--- config.mk ---
export PLATFORM = ihp-sg13g2
export DESIGN_NAME = id_ex_pipe_reg
export DESIGN_NICKNAME = d
export VERILOG_FILES = /design/src/rtl/id_ex_pipe_reg.sv
export SDC_FILE = /design/constraint.sdc
export NUM_CORES = 1
export LEC_CHECK = 0
export ABC_AREA = 1
export ABC_CLOCK_PERIOD_IN_PS = 4500
export BUFFER_PORTS_ARGS = -buffer_cell sg13g2_buf_4
export CORE_MARGIN = 22
export CORE_UTILIZATION = 54
export DETAILED_ROUTE_END_ITERATION = 7
export GPL_TIMING_DRIVEN = 0
export PLACE_DENSITY = 0.88
export SLEW_MARGIN = 0
export SYNTH_ARGS = -nofsm -noshare
export SYNTH_HDL_FRONTEND = slang
export SYNTH_SLANG_ARGS = --single-unit
--- constraint.sdc ---
create_clock -name clk -period 4.5 [get_ports clk]
set_input_delay 0.9 -clock clk [delete_from_list [all_inputs] [get_ports clk]]
set_output_delay 0.9 -clock clk [all_outputs]
set_load 0.01 [all_outputs]
--- src/rtl/id_ex_pipe_reg.sv ---
// Decode->execute pipeline register: latches the control word and operands, inserts load-use
// bubbles, applies jump flushes and execute stalls, and keeps saturating debug counters.
`timescale 1ns/1ps
module id_ex_pipe_reg #(
  parameter int unsigned DATA_W = 32,
  parameter int unsigned REG_W  = 4,
  parameter int unsigned CNT_W  = 16
) (
  input  logic              clk,
  input  logic              rst_n,
  input  logic              id_valid_i,
  input  logic              id_wmemE,
  input  logic              id_rmemE,
  input  logic              id_wregE,
  input  logic              id_CondEn,
  input  logic              id_jmpSel,
  input  logic              id_VF,
  input  logic [1:0]        id_jmpF,
  input  logic [2:0]        id_ALUins,
  input  logic [1:0]        id_ExtndSel,
  input  logic [REG_W-1:0]  id_rs1,
  input  logic [REG_W-1:0]  id_rs2,
  input  logic              id_use_rs1,
  input  logic              id_use_rs2,
  input  logic [REG_W-1:0]  id_rd,
  input  logic [DATA_W-1:0] id_opA,
  input  logic [DATA_W-1:0] id_opB,
  input  logic [DATA_W-1:0] id_imm,
  input  logic              ex_flush_i,
  input  logic              ex_stall_i,
  output logic              ex_wmemE_o,
  output logic              ex_rmemE_o,
  output logic              ex_wregE_o,
  output logic              ex_CondEn_o,
  output logic              ex_jmpSel_o,
  output logic              ex_VF_o,
  output logic [1:0]        ex_jmpF_o,
  output logic [2:0]        ex_ALUins_o,
  output logic [1:0]        ex_ExtndSel_o,
  output logic [REG_W-1:0]  ex_rs1_o,
  output logic [REG_W-1:0]  ex_rs2_o,
  output logic [REG_W-1:0]  ex_rd_o,
  output logic [DATA_W-1:0] ex_opA_o,
  output logic [DATA_W-1:0] ex_opB_o,
  output logic [DATA_W-1:0] ex_imm_o,
  output logic              ex_valid_o,
  output logic              id_stall_o,
  output logic [CNT_W-1:0]  stall_cnt_o,
  output logic [CNT_W-1:0]  flush_cnt_o
);

  typedef struct packed {
    logic              wmem;
    logic              rmem;
    logic              wreg;
    logic              cond_en;
    logic              jmp_sel;
    logic              vf;
    logic [1:0]        jmp_f;
    logic [2:0]        alu_ins;
    logic [1:0]        extnd_sel;
    logic [REG_W-1:0]  rs1;
    logic [REG_W-1:0]  rs2;
    logic [REG_W-1:0]  rd;
    logic [DATA_W-1:0] op_a;
    logic [DATA_W-1:0] op_b;
    logic [DATA_W-1:0] imm;
  } ex_word_t;

  ex_word_t         id_word_c;
  ex_word_t         ex_d, ex_q;
  logic             ex_valid_d, ex_valid_q;
  logic             hz_c;
  logic [CNT_W-1:0] stall_cnt_d, stall_cnt_q;
  logic [CNT_W-1:0] flush_cnt_d, flush_cnt_q;

  always_comb begin
    id_word_c = '{wmem: id_wmemE, rmem: id_rmemE, wreg: id_wregE, cond_en: id_CondEn,
                  jmp_sel: id_jmpSel, vf: id_VF, jmp_f: id_jmpF, alu_ins: id_ALUins,
                  extnd_sel: id_ExtndSel, rs1: id_rs1, rs2: id_rs2, rd: id_rd,
                  op_a: id_opA, op_b: id_opB, imm: id_imm};
  end

  // Flush beats stall beats load-use hazard beats normal capture.
  always_comb begin
    hz_c = id_valid_i & ex_valid_q & ex_q.rmem & ex_q.wreg &
           ((id_use_rs1 & (id_rs1 == ex_q.rd)) | (id_use_rs2 & (id_rs2 == ex_q.rd)));
    ex_d        = ex_q;
    ex_valid_d  = ex_valid_q;
    id_stall_o  = 1'b0;
    stall_cnt_d = stall_cnt_q;
    flush_cnt_d = flush_cnt_q;

    if (ex_flush_i) begin
      ex_d       = '0;
      ex_valid_d = 1'b0;
    end else if (ex_stall_i) begin
      id_stall_o = 1'b1;
    end else if (hz_c) begin
      ex_d       = '0;
      ex_valid_d = 1'b0;
      id_stall_o = 1'b1;
    end else begin
      ex_d       = id_valid_i ? id_word_c : '0;
      ex_valid_d = id_valid_i;
    end

    if (id_stall_o && (stall_cnt_q != '1)) stall_cnt_d = stall_cnt_q + CNT_W'(1);
    if (ex_flush_i && (flush_cnt_q != '1)) flush_cnt_d = flush_cnt_q + CNT_W'(1);
  end

  always_ff @(posedge clk) begin
    if (!rst_n) begin
      ex_q        <= '0;
      ex_valid_q  <= 1'b0;
      stall_cnt_q <= '0;
      flush_cnt_q <= '0;
    end else begin
      ex_q        <= ex_d;
      ex_valid_q  <= ex_valid_d;
      stall_cnt_q <= stall_cnt_d;
      flush_cnt_q <= flush_cnt_d;
    end
  end

  assign ex_wmemE_o    = ex_q.wmem;
  assign ex_rmemE_o    = ex_q.rmem;
  assign ex_wregE_o    = ex_q.wreg;
  assign ex_CondEn_o   = ex_q.cond_en;
  assign ex_jmpSel_o   = ex_q.jmp_sel;
  assign ex_VF_o       = ex_q.vf;
  assign ex_jmpF_o     = ex_q.jmp_f;
  assign ex_ALUins_o   = ex_q.alu_ins;
  assign ex_ExtndSel_o = ex_q.extnd_sel;
  assign ex_rs1_o      = ex_q.rs1;
  assign ex_rs2_o      = ex_q.rs2;
  assign ex_rd_o       = ex_q.rd;
  assign ex_opA_o      = ex_q.op_a;
  assign ex_opB_o      = ex_q.op_b;
  assign ex_imm_o      = ex_q.imm;
  assign ex_valid_o    = ex_valid_q;
  assign stall_cnt_o   = stall_cnt_q;
  assign flush_cnt_o   = flush_cnt_q;

endmodule

# == Word-level counts from Yosys, hierarchy flattened ==
# Cells that the tools add are included.
# classes
addsub,2
eq_ne,4
muxes,6
n_bitwise,8
reduce_logical,3
# ops
op,count
$mux 121,2
$add 16x1->16 const B,2
$ne 16x16->1 const B,2
$eq 4x4->1,2
$and 1x1->1,6
$mux 1,4
$logic_and 1x1->1,2
$reduce_or 2->1,1
$not 1->1,1
$or 1x1->1,1
# word_totals
reg_bits,154
in_bits,128
elab_cells,41

# == Longest topological paths before layout ==
# Gate-level depths: netlist of the first run.
# depth
ltp_word,8
ltp_mapped,13

# == Worst setup path before layout of the first run ==
# Ideal clock, no wire load.
# synth_timing
path_kind,input-to-output
startpoint,in id_rs1[1]
endpoint,out id_stall_o
arrival_time_ns,1.676
t_required_ns,3.600
slack_ns,1.924
cell_stages,10
n_path_buf,1
cell_sequence,inv_1 > o21ai_1 > a21oi_1 > nand4_1 > o21ai_1 > nand2b_1 > nand2_1 > nand2_1 > inv_1 > buf_1
# synth_via
elab_chain_cells,7
# synth_rtl
item,line_no,rtl
"start, declared",21,"input logic [REG_W-1:0] id_rs1,"
$eq 4x4->1,87,((id_use_rs1 & (id_rs1 == ex_q.rd)) | (id_use_rs2 & (id_rs2 == ex_q.rd)));
$and 1x1->1,87,
$or 1x1->1,87,
$and 1x1->1,86,hz_c = id_valid_i & ex_valid_q & ex_q.rmem & ex_q.wreg &
$mux 1,99,end else if (hz_c) begin
$mux 1,97,end else if (ex_stall_i) begin
$mux 1,94,if (ex_flush_i) begin
"end, declared",47,"output logic id_stall_o,"
# No other way between the ends.

# == Final worst setup path of the first run ==
# layout_timing
startpoint,in id_rs2[2]
endpoint,out id_stall_o
# layout_via
elab_chain_cells,7
# layout_rtl
item,line_no,rtl
"start, declared",22,"input logic [REG_W-1:0] id_rs2,"
$eq 4x4->1,87,
$and 1x1->1,87,
$or 1x1->1,87,
$and 1x1->1,86,
$mux 1,99,
$mux 1,97,
$mux 1,94,
# No other way between the ends.

==> reports/results.tsv, run 1 <==
stage	metric	value	unit
clocking	H-Tree Depth	5	
layout	share of cells above drive strength 1	30.2	%
sta	min Tclk post-route	3.09	ns
synthesis	Compound-Gate Fraction of Synth Area	14.0	%
global_route	pin count of the biggest net entering global routing	17	
route	Routed WL per cell	32.3	µm
critical_path	crit path cell chain	buf_4 > xnor2_1 > nand4_1 > o21ai_1 > nand2b_1 > nand2_1 > nand2_1 > inv_1 > buf_1 > buf_4	
sta	period utilization	68.6	%
layout	Final Net Count	1318	
synthesis	Synth Instances	660	
sta	setup violators final	0	
sta	worst-case clock skew	0.0145	ns
critical_path	Top delay family on crit path	simple AND/OR/NAND/NOR gates	
clocking	Post-CTS Setup Inserts	0	
synthesis	post-synth top area cell	dfrbpq_1	
layout	area grow syn2layout	58.4	%
clocking	total CTS buffers	49	
sta	max-fanout violation count	1	
synthesis	synth unique cells	25	
global_route	Metal4 Use GR	0.682	%
synthesis	Netlist Area Pre-Place	0.0121	mm²
synthesis	synthesized flop and latch total	154	
clocking	worst skew pair latency	0.38	ns
die	Die Footprint	0.0374	mm²
sta	Final Max Slew Viols	0	
clocking	cts repair resizes	0	
route	DRC	0	
synthesis	Seq/Total Area, Yosys	62.5	%
critical_path	WP data required	3.60	ns
sta	Max-slew headroom	91.1	%
synthesis	top cells by area, synth	dfrbpq_1, a22oi_1, nor2_1	
global_route	busiest grt layer	Metal2	
sta	Total Neg Setup Slack	0	ns
placement	port buffer count	280	
pwr	Switching Share	16.7	%
route	via count	6865	
synthesis	xor/xnor cell area share of the yosys netlist	1.56	%
die	die height	193	µm
critical_path	Max stage delay on crit path	0.17	ns
critical_path	critical path endpoint category	output port	
critical_path	Crit Path Class	input pin to output port	
global_route	first-pass GRT wire length	55.3	mm
run_status	failing checks	fanout limit	
placement	Routability Congestion	0.608	
global_route	initial antenna violation count	0	
run_status	outcome	finished, violations left	
global_route	vias in the first global route	6772	
synthesis	mean post-synth cell area	18.3	µm²
clocking	CTS tree	built	
critical_path	crit start category	input pin	
synthesis	Post-synth top cells	dfrbpq_1, nor2_1, a22oi_1	
die	Top Ports	283	
clocking	hold_buf cts	0	
clocking	# clock sinks	154	
pwr	Reg power frac	51.8	%
pwr	internal power	3.05	mW
die	CORE AREA	0.0220	mm²
min_path	Hold Crit Class	flop to flop	
synthesis	most common cell in the synthesized netlist	dfrbpq_1	
global_route	gr usage total	13.7	%
pwr	Cell Pwr Density	191	mW/mm²
synthesis	synth warn	1	
pwr	combinational power share	5.9	%
clocking	CTS clk-pin slew, worst paths	0.02	ns
synthesis	Top FF cell, synth	dfrbpq_1	
clocking	Longest Clk Path Bufs	3	
run	MaxCap Viol Count	0	
synthesis	simple-gate share of the synthesized area	16.5	%
clocking	clock root buffer	buf_8	
route	TritonRoute pass-1 iters	4	
sta	Max Fclk	324	MHz
pwr	clock share of power	42.2	%
route	Final ANT Viol Nets	0	
layout	n_diodes	0	
sta	Least-Margin Pin Slew	0.223	ns
pwr	leakage	364	nW
synthesis	main combinational cell family by area after synthesis	simple AND/OR/NAND/NOR gates	
synthesis	mux cell area share after synthesis	0	%
global_route	gr ovfl total	0	
synthesis	share of the synthesized area in the top cell type	62.5	%
pwr	NetSw	0.612	mW
route	DR iter-0 viols	496	
route	Vias per Instance	5.75	
critical_path	Buf/Inv on CP	4	
placement	dpl hpwl	28.6	mm
critical_path	Critical Path Fanout Max	5	
sta	final hold vios	0	
global_route	Metal3 layer usage reported by global route	19.5	%
critical_path	crit path DAT	2.19	ns
die	# rows	39	
pwr	worst vdd ir	3180	µV
die	num tapcells	0	
global_route	Metal2 usage in global routing	36.5	%
route	Total Wirelength	38.6	mm
pwr	Total Power	3.66	mW
critical_path	critical path's slowest cell	o21ai_1	
die	Die X-Extent	193	µm
die	Starting Density	54.8	%
sta	unrepaired setup endpoints after global routing	no	
sequential cells by signal, indices dropped and copies added (netlist names):
signal and count:
ex_ALUins_o 3, ex_CondEn_o 1, ex_ExtndSel_o 2, ex_VF_o 1, ex_imm_o 32, ex_jmpF_o 2, ex_jmpSel_o 1, ex_opA_o 32
ex_opB_o 32, ex_rd_o 4, ex_rmemE_o 1, ex_rs1_o 4, ex_rs2_o 4, ex_valid_o 1, ex_wmemE_o 1, ex_wregE_o 1
flush_cnt_o 16, stall_cnt_o 16
power by group through the flow:
stage          combinational, mW  sequential [mW]  clock, mW
2_1_floorplan             0.0741             1.91          0
3_3_place_gp               0.189             1.91          0
3_5_place_dp               0.205             1.91          0
4_1_cts                    0.211             1.90       1.54
5_1_grt                    0.234             1.90       1.61
6_report                   0.217             1.90       1.55
cells in the final DEF, fill, tap and decap left out, drive strengths merged:
cell	netlist	routed
a21oi	32	32
a22oi	123	123
and2	3	3
buf	51	426
dfrbpq	154	154
inv	35	41
nand2	53	53
nand2b	4	4
nand3	24	24
nand4	5	5
nor2	138	138
nor2b	9	9
nor3	11	11
o21ai	4	4
tiehi	1	154
xnor2	13	13
layout make-up:
class                   instances  area, µm²
flip-flops and latches        154       7540
repair buffers                326       4400
multi-input cells             419       3870
fillers                       727       2890
clock buffers                  49       1500
tie cells                     154       1120
plain buffers                  51        448
inverters                      35        194
clock inverters                 6       32.7
logic make-up (layout without fill, tap and decap cells):
group,Yosys count,after routing
AO/OA/AOI/OAI,159,159
buffers and inverters,86,467
XOR/XNOR,13,13
flip-flops,154,154
AND/OR/NAND/NOR,247,247
other,1,154
worst paths after layout:
check	from	end	slack (ns)	cells past startpoint
hold / removal	stall_cnt_o[6]$_SDFFE_PN0P_	stall_cnt_o[6]$_SDFFE_PN0P_	0.31	2
setup reg to reg	ex_rd_o[0]$_SDFFE_PP0N_	ex_opB_o[16]$_SDFFE_PP0N_	2.43	14
hold reg to reg	stall_cnt_o[6]$_SDFFE_PN0P_	stall_cnt_o[6]$_SDFFE_PN0P_	0.31	2
setup / recovery	id_rs2[2]	id_stall_o	1.41	10
stage by stage:
| step | cells | utilization [%] | hold slack (ns) | setup slack (ns) | area [µm²] |
|---|---|---|---|---|---|
| after floorplan | 813 | - | 0.300 | 1.92 | 13200 |
| after global placement | 1093 | 78.3 | 0.294 | 1.40 | 17200 |
| after detailed placement | 1139 | 79.9 | 0.297 | 1.51 | 17600 |
| after CTS | 1194 | 86.8 | 0.314 | 1.41 | 19100 |
| after global routing | 1194 | 86.8 | 0.339 | 1.29 | 19100 |
| final | 1194 | 86.8 | 0.309 | 1.41 | 19100 |
worst reg2reg max path, stage by stage (launching register included):
cell	delay, ns
dfrbpq_1	0.23
inv_1	0.08
nor2_1	0.08
nand2b_1	0.09
o21ai_1	0.10
nand2b_1	0.06
nand2_1	0.12
nor2b_1	0.08
buf_1	0.13
buf_1	0.16
buf_1	0.23
buf_1	0.17
buf_1	0.19
a22oi_1	0.09
nor2_1	0.11
routing by layer:
layer | vias up | wire length (µm)
Metal1 | 3324 | -
Metal3 | 293 | 16100
Metal2 | 3248 | 20400
Metal4 | 0 | 2160
Metal5 | - | 0
Power figures use the tool's default switching activity.
==> run 2, diff against run 1 <==
Settings changed: ABC_CLOCK_PERIOD_IN_PS 4500 to 2800, CORE_UTILIZATION 54 to 45, PLACE_DENSITY 0.88 to 0.78.
Clock period 4.5 ns to 2.8 ns, I/O delays scaled along.
==> run 2 against run 1 <==
  * The run still ends with fanout limit unresolved
  * Count of clock-buffer cells in the layout unchanged
  * Combinational power increased by 54%
  * Register-to-register slack worse by 1.6 ns
  * Critical path depth unchanged
  * Non-clock buffer count unchanged
  * Clock power is 58% higher
  * Global-route usage shrank 3.1 points
  * Routed wire length is 11% lower
  * Via count shrank 7.7%
  * Critical endpoint unchanged
  * Largest power group unchanged
==> reports/results.tsv, run 2 (synthesized netlist as in run 1, its figures left out) <==
stage	metric	value	unit
global_route	first-pass GRT wire length	50.2	mm
placement	dpl hpwl	28.4	mm
critical_path	crit path DAT	1.73	ns
clocking	Post-CTS Setup Inserts	0	
global_route	initial antenna violation count	0	
pwr	leakage	629	nW
clocking	worst skew pair latency	0.37	ns
sta	min Tclk post-route	2.29	ns
placement	port buffer count	280	
global_route	gr ovfl total	0	
sta	Max-slew headroom	91.1	%
route	Vias per Instance	5.31	
sta	unrepaired setup endpoints after global routing	no	
clocking	H-Tree Depth	5	
sta	max-fanout violation count	1	
pwr	Reg power frac	52.3	%
placement	Routability Congestion	0.587	
route	DRC	0	
die	Top Ports	283	
clocking	cts repair resizes	0	
critical_path	critical path endpoint category	output port	
sta	Total Neg Setup Slack	0	ns
run	MaxCap Viol Count	0	
layout	n_diodes	0	
sta	Max Fclk	437	MHz
clocking	clock root buffer	buf_8	
critical_path	crit path cell chain	inv_1 > a22oi_1 > nand4_1 > o21ai_1 > nand2b_1 > nand2_1 > nand2_1 > inv_1 > buf_1 > buf_4	
die	Die Footprint	0.0432	mm²
global_route	gr usage total	10.6	%
pwr	worst vdd ir	4920	µV
critical_path	R2R setup slack	0.84	ns
run_status	outcome	finished, violations left	
pwr	Cell Pwr Density	305	mW/mm²
die	CORE AREA	0.0266	mm²
sta	final hold vios	0	
global_route	pin count of the biggest net entering global routing	17	
sta	Least-Margin Pin Slew	0.222	ns
critical_path	Top delay family on crit path	buffers and inverters	
route	TritonRoute pass-1 iters	4	
route	wl on Metal2	17.9	mm
clocking	CTS clk-pin slew, worst paths	0.02	ns
placement	Setup WS pre-CTS	0.444	ns
sta	slack of the critical path	0.510	ns
pwr	combinational power share	5.7	%
route	WL Metal3	15.3	mm
sta	setup violators final	0	
route	Total Wirelength	34.3	mm
layout	commonest non-fill, non-tap cell in the layout	buf_4	
critical_path	WP data required	2.24	ns
clocking	# clock sinks	154	
pwr	clock share of power	42.0	%
die	die height	208	µm
die	# rows	43	
route	Routed WL per cell	28.8	µm
critical_path	Buf/Inv on CP	4	
route	wire length on Metal4	1.17	mm
die	Die X-Extent	208	µm
pwr	Switching Share	16.0	%
sta	period utilization	81.8	%
die	num tapcells	0	
layout	most frequent cells in the layout	buf_4, dfrbpq_1, tiehi	
min_path	Worst Hold Endpoint	flush_cnt_o[6]$_SDFFE_PN0P_	
critical_path	Max stage delay on crit path	0.25	ns
route	DR iter-0 viols	261	
die	Starting Density	45.4	%
global_route	vias in the first global route	6672	
critical_path	critical path's slowest cell	dfrbpq_1	
layout	share of cells above drive strength 1	30.2	%
critical_path	crit start category	flop	
pwr	NetSw	0.934	mW
clocking	Longest Clk Path Bufs	3	
min_path	Hold Crit Class	flop to flop	
critical_path	Crit Path Class	flop to output port	
clocking	total CTS buffers	49	
min_path	Hold Crit Depth	2	
route	via count	6337	
layout	area grow syn2layout	58.4	%
min_path	HP Start	flush_cnt_o[6]$_SDFFE_PN0P_	
run_status	failing checks	fanout limit	
critical_path	Reg-to-Reg End	stall_cnt_o[8]$_SDFFE_PN0P_	
critical_path	RR Startpoint	stall_cnt_o[0]$_SDFFE_PN0P_	
sta	worst-case clock skew	0.00775	ns
route	Final ANT Viol Nets	0	
sta	Final Max Slew Viols	0	
pwr	internal power	4.90	mW
critical_path	Critical Path Fanout Max	6	
clocking	hold_buf cts	0	
layout	Final Net Count	1318	
clocking	CTS tree	built	
critical_path	worst-case reg-to-reg path depth	13	
## run 2: cell counts in the layout (fill, tap and decap cells not counted)
No cell type changed its count.
## run 2: stage by stage
stage	total power [mW]	std cells	cell area (µm²)	utilization [%]	hold slack (ns)
floorplan	3.19	813	13200	-	0.300
global placement	3.38	1093	17200	64.8	0.295
detailed placement	3.40	1139	17600	66.1	0.298
CTS	5.85	1194	19100	71.8	0.305
global route	6.00	1194	19100	71.8	0.329
finish	5.83	1194	19100	71.8	0.305
## run 2: worst max-delay path by stage
| stage | cells past startpoint | endpoint | slack (ns) | startpoint |
|---|---|---|---|---|
| after floorplan | 10 | id_stall_o | 0.90 | id_rs1[1] |
| after global placement | 12 | id_stall_o | 0.41 | id_rs1[1] |
| after detailed placement | 16 | ex_jmpF_o[0]$_SDFFE_PP0N_ | 0.44 | id_rs1[1] |
| after CTS | 10 | id_stall_o | 0.49 | ex_rd_o[1]$_SDFFE_PP0N_ |
| after global routing | 10 | id_stall_o | 0.30 | ex_rd_o[1]$_SDFFE_PP0N_ |
| final | 10 | id_stall_o | 0.51 | ex_rd_o[1]$_SDFFE_PP0N_ |
## run 2: layout make-up
cell class,instances,area (µm²)
Multi-Input combinational cell,419,3870
Sequential cell,154,7540
Timing Repair Buffer,326,4400
Tie cell,154,1120
Buffer,51,448
Clock buffer,49,1500
Fill cell,1201,7490
Clock inverter,6,32.7
Inverter,35,194
## run 2: routing by layer
layer / share of wire, % / vias up / GRT usage (%)
Metal2: 52 / 2921 / 26.6
Metal1: - / 3321 / -
Metal4: 3.4 / 0 / 0.333
Metal5: 0 / - / 0
Metal3: 45 / 95 / 16.5
## run 2: power groups by stage
stage                     clock network, mW  logic, mW  registers (mW)
after floorplan                           0      0.119            3.07
after global placement                    0      0.307            3.07
after detailed placement                  0      0.330            3.07
after CTS                              2.47      0.332            3.05
after global routing                   2.58      0.366            3.05
final                                  2.45      0.334            3.05
## run 2: tightest hold or removal path, stage by stage, from the launching register on
cell and delay (ns):
dfrbpq_1 0.19, inv_1 0.04, a21oi_1 0.05
==> run 3, diff against run 2 <==
Settings changed: ABC_CLOCK_PERIOD_IN_PS 2800 to 2300, CORE_UTILIZATION 45 to 50, PLACE_DENSITY 0.78 to 0.82.
Clock period 2.8 ns to 2.3 ns, I/O delays scaled along.
==> run 3 against run 2 <==
  * The flow still finishes with violations (fanout limit)
  * Critical path depth stayed put
  * Worst setup slack got worse by 0.30 ns
  * Power is 22% higher
  * Flip-flop and latch count unchanged
  * Critical path type unchanged
  * Highest routed layer unchanged
==> reports/results.tsv, run 3 (synthesized netlist as in run 1, its figures left out) <==
stage	metric	value	unit
run_status	outcome	finished, violations left	
run_status	failing checks	fanout limit	
die	Die X-Extent	199	µm
route	DR iter-0 viols	393	
critical_path	Critical Path Fanout Max	6	
critical_path	Crit Path Class	flop to output port	
pwr	Total Power	7.12	mW
sta	period utilization	90.9	%
sta	Total Neg Setup Slack	0	ns
global_route	gr usage total	11.9	%
clocking	CTS clk-pin slew, worst paths	0.03	ns
placement	port buffer count	280	
die	Die Footprint	0.0397	mm²
layout	Final Net Count	1318	
critical_path	crit path DAT	1.63	ns
critical_path	WP data required	1.84	ns
layout	commonest non-fill, non-tap cell in the layout	buf_4	
route	Total Wirelength	35.8	mm
sta	min Tclk post-route	2.09	ns
die	Starting Density	51.5	%
sta	unrepaired setup endpoints after global routing	no	
min_path	Hold Crit Class	input pin to flop	
global_route	vias in the first global route	6610	
route	TritonRoute pass-1 iters	4	
layout	share of cells above drive strength 1	30.2	%
route	Vias per Instance	5.46	
route	Routed WL per cell	30.0	µm
global_route	pin count of the biggest net entering global routing	17	
route	Final ANT Viol Nets	0	
critical_path	critical path endpoint category	output port	
sta	worst-case clock skew	0.00575	ns
route	DRC	0	
layout	n_diodes	0	
sta	final hold vios	0	
die	Top Ports	283	
sta	max-fanout violation count	1	
pwr	leakage	442	nW
clocking	clock root buffer	buf_8	
sta	Least-Margin Pin Slew	0.215	ns
global_route	gr ovfl total	0	
die	CORE AREA	0.0234	mm²
clocking	H-Tree Depth	5	
global_route	initial antenna violation count	0	
pwr	Cell Pwr Density	372	mW/mm²
run	MaxCap Viol Count	0	
critical_path	crit start category	flop	
route	via count	6521	
sta	Max-slew headroom	91.4	%
die	die height	199	µm
clocking	# clock sinks	154	
sta	setup violators final	0	
clocking	worst skew pair latency	0.37	ns
clocking	Longest Clk Path Bufs	3	
die	# rows	40	
pwr	worst vdd ir	5070	µV
clocking	total CTS buffers	49	
placement	dpl hpwl	28.6	mm
placement	Routability Congestion	0.603	
layout	post-layout instance area	0.0191	mm²
placement	placed cell area	0.0176	mm²
layout	area grow syn2layout	58.4	%
global_route	first-pass GRT wire length	52.2	mm
die	num tapcells	0	
sta	Max Fclk	478	MHz
clocking	CTS tree	built	
layout	most frequent cells in the layout	buf_4, dfrbpq_1, tiehi	
sta	Final Max Slew Viols	0	
clocking	Post-CTS Setup Inserts	0	
## run 3: final timing paths
check,slack (ns),from,endpoint,cells after the start
worst max-delay path,0.21,ex_rd_o[1]$_SDFFE_PP0N_,id_stall_o,10
worst min-delay path,0.25,rst_n,stall_cnt_o[6]$_SDFFE_PN0P_,3
worst max register to register,0.30,ex_rd_o[1]$_SDFFE_PP0N_,ex_imm_o[28]$_SDFFE_PP0N_,14
worst min register to register,0.30,stall_cnt_o[6]$_SDFFE_PN0P_,stall_cnt_o[6]$_SDFFE_PN0P_,2
## run 3: critical path, stage by stage, from the launching register on
cell and delay [ns]:
dfrbpq_1 0.24, inv_1 0.05, a22oi_1 0.09, nand4_1 0.10, o21ai_1 0.13, nand2b_1 0.08
nand2_1 0.08, nand2_2 0.10, inv_1 0.13, buf_1 0.14, buf_4 0.11
## run 3: metal layers
metal | GRT usage [%] | wire length, µm | vias to the layer above
Metal5 | 0 | 0 | -
Metal4 | 0.0451 | 1040 | 0
Metal3 | 18.1 | 15500 | 164
Metal2 | 31.0 | 19300 | 3045
Metal1 | - | - | 3312
## run 3: layout make-up
| type | count | area [µm²] |
|---|---|---|
| fill | 901 | 4330 |
| tie | 154 | 1120 |
| clock buffer | 49 | 1500 |
| sequential | 154 | 7540 |
| timing repair buffer | 326 | 4400 |
| buffer | 51 | 448 |
| multi-input combinational | 419 | 3880 |
| clock inverter | 6 | 32.7 |
| inverter | 35 | 194 |
## run 3: repair_timing
item | CTS | global route
hold buffers | 0 | 0
gates resized for setup | 0 | 1
setup endpoints to repair | 0 | 1
## run 3: through the flow
stage	util, %	hold slack (ns)	cells	worst slack, ns
2_1_floorplan	-	0.300	813	0.604
3_3_place_gp	73.6	0.296	1093	0.102
3_5_place_dp	75.0	0.298	1139	0.0524
4_1_cts	81.5	0.235	1194	0.0866
5_1_grt	81.5	0.230	1194	0.0301
6_report	81.5	0.253	1194	0.210
## run 3: power breakdown
part | internal (mW) | switching [mW] | total (mW)
Clock | 2.07 | 0.930 | 3.00
Sequential | 3.69 | 0.0212 | 3.71
Combinational | 0.204 | 0.209 | 0.413
Total | 5.96 | 1.16 | 7.12
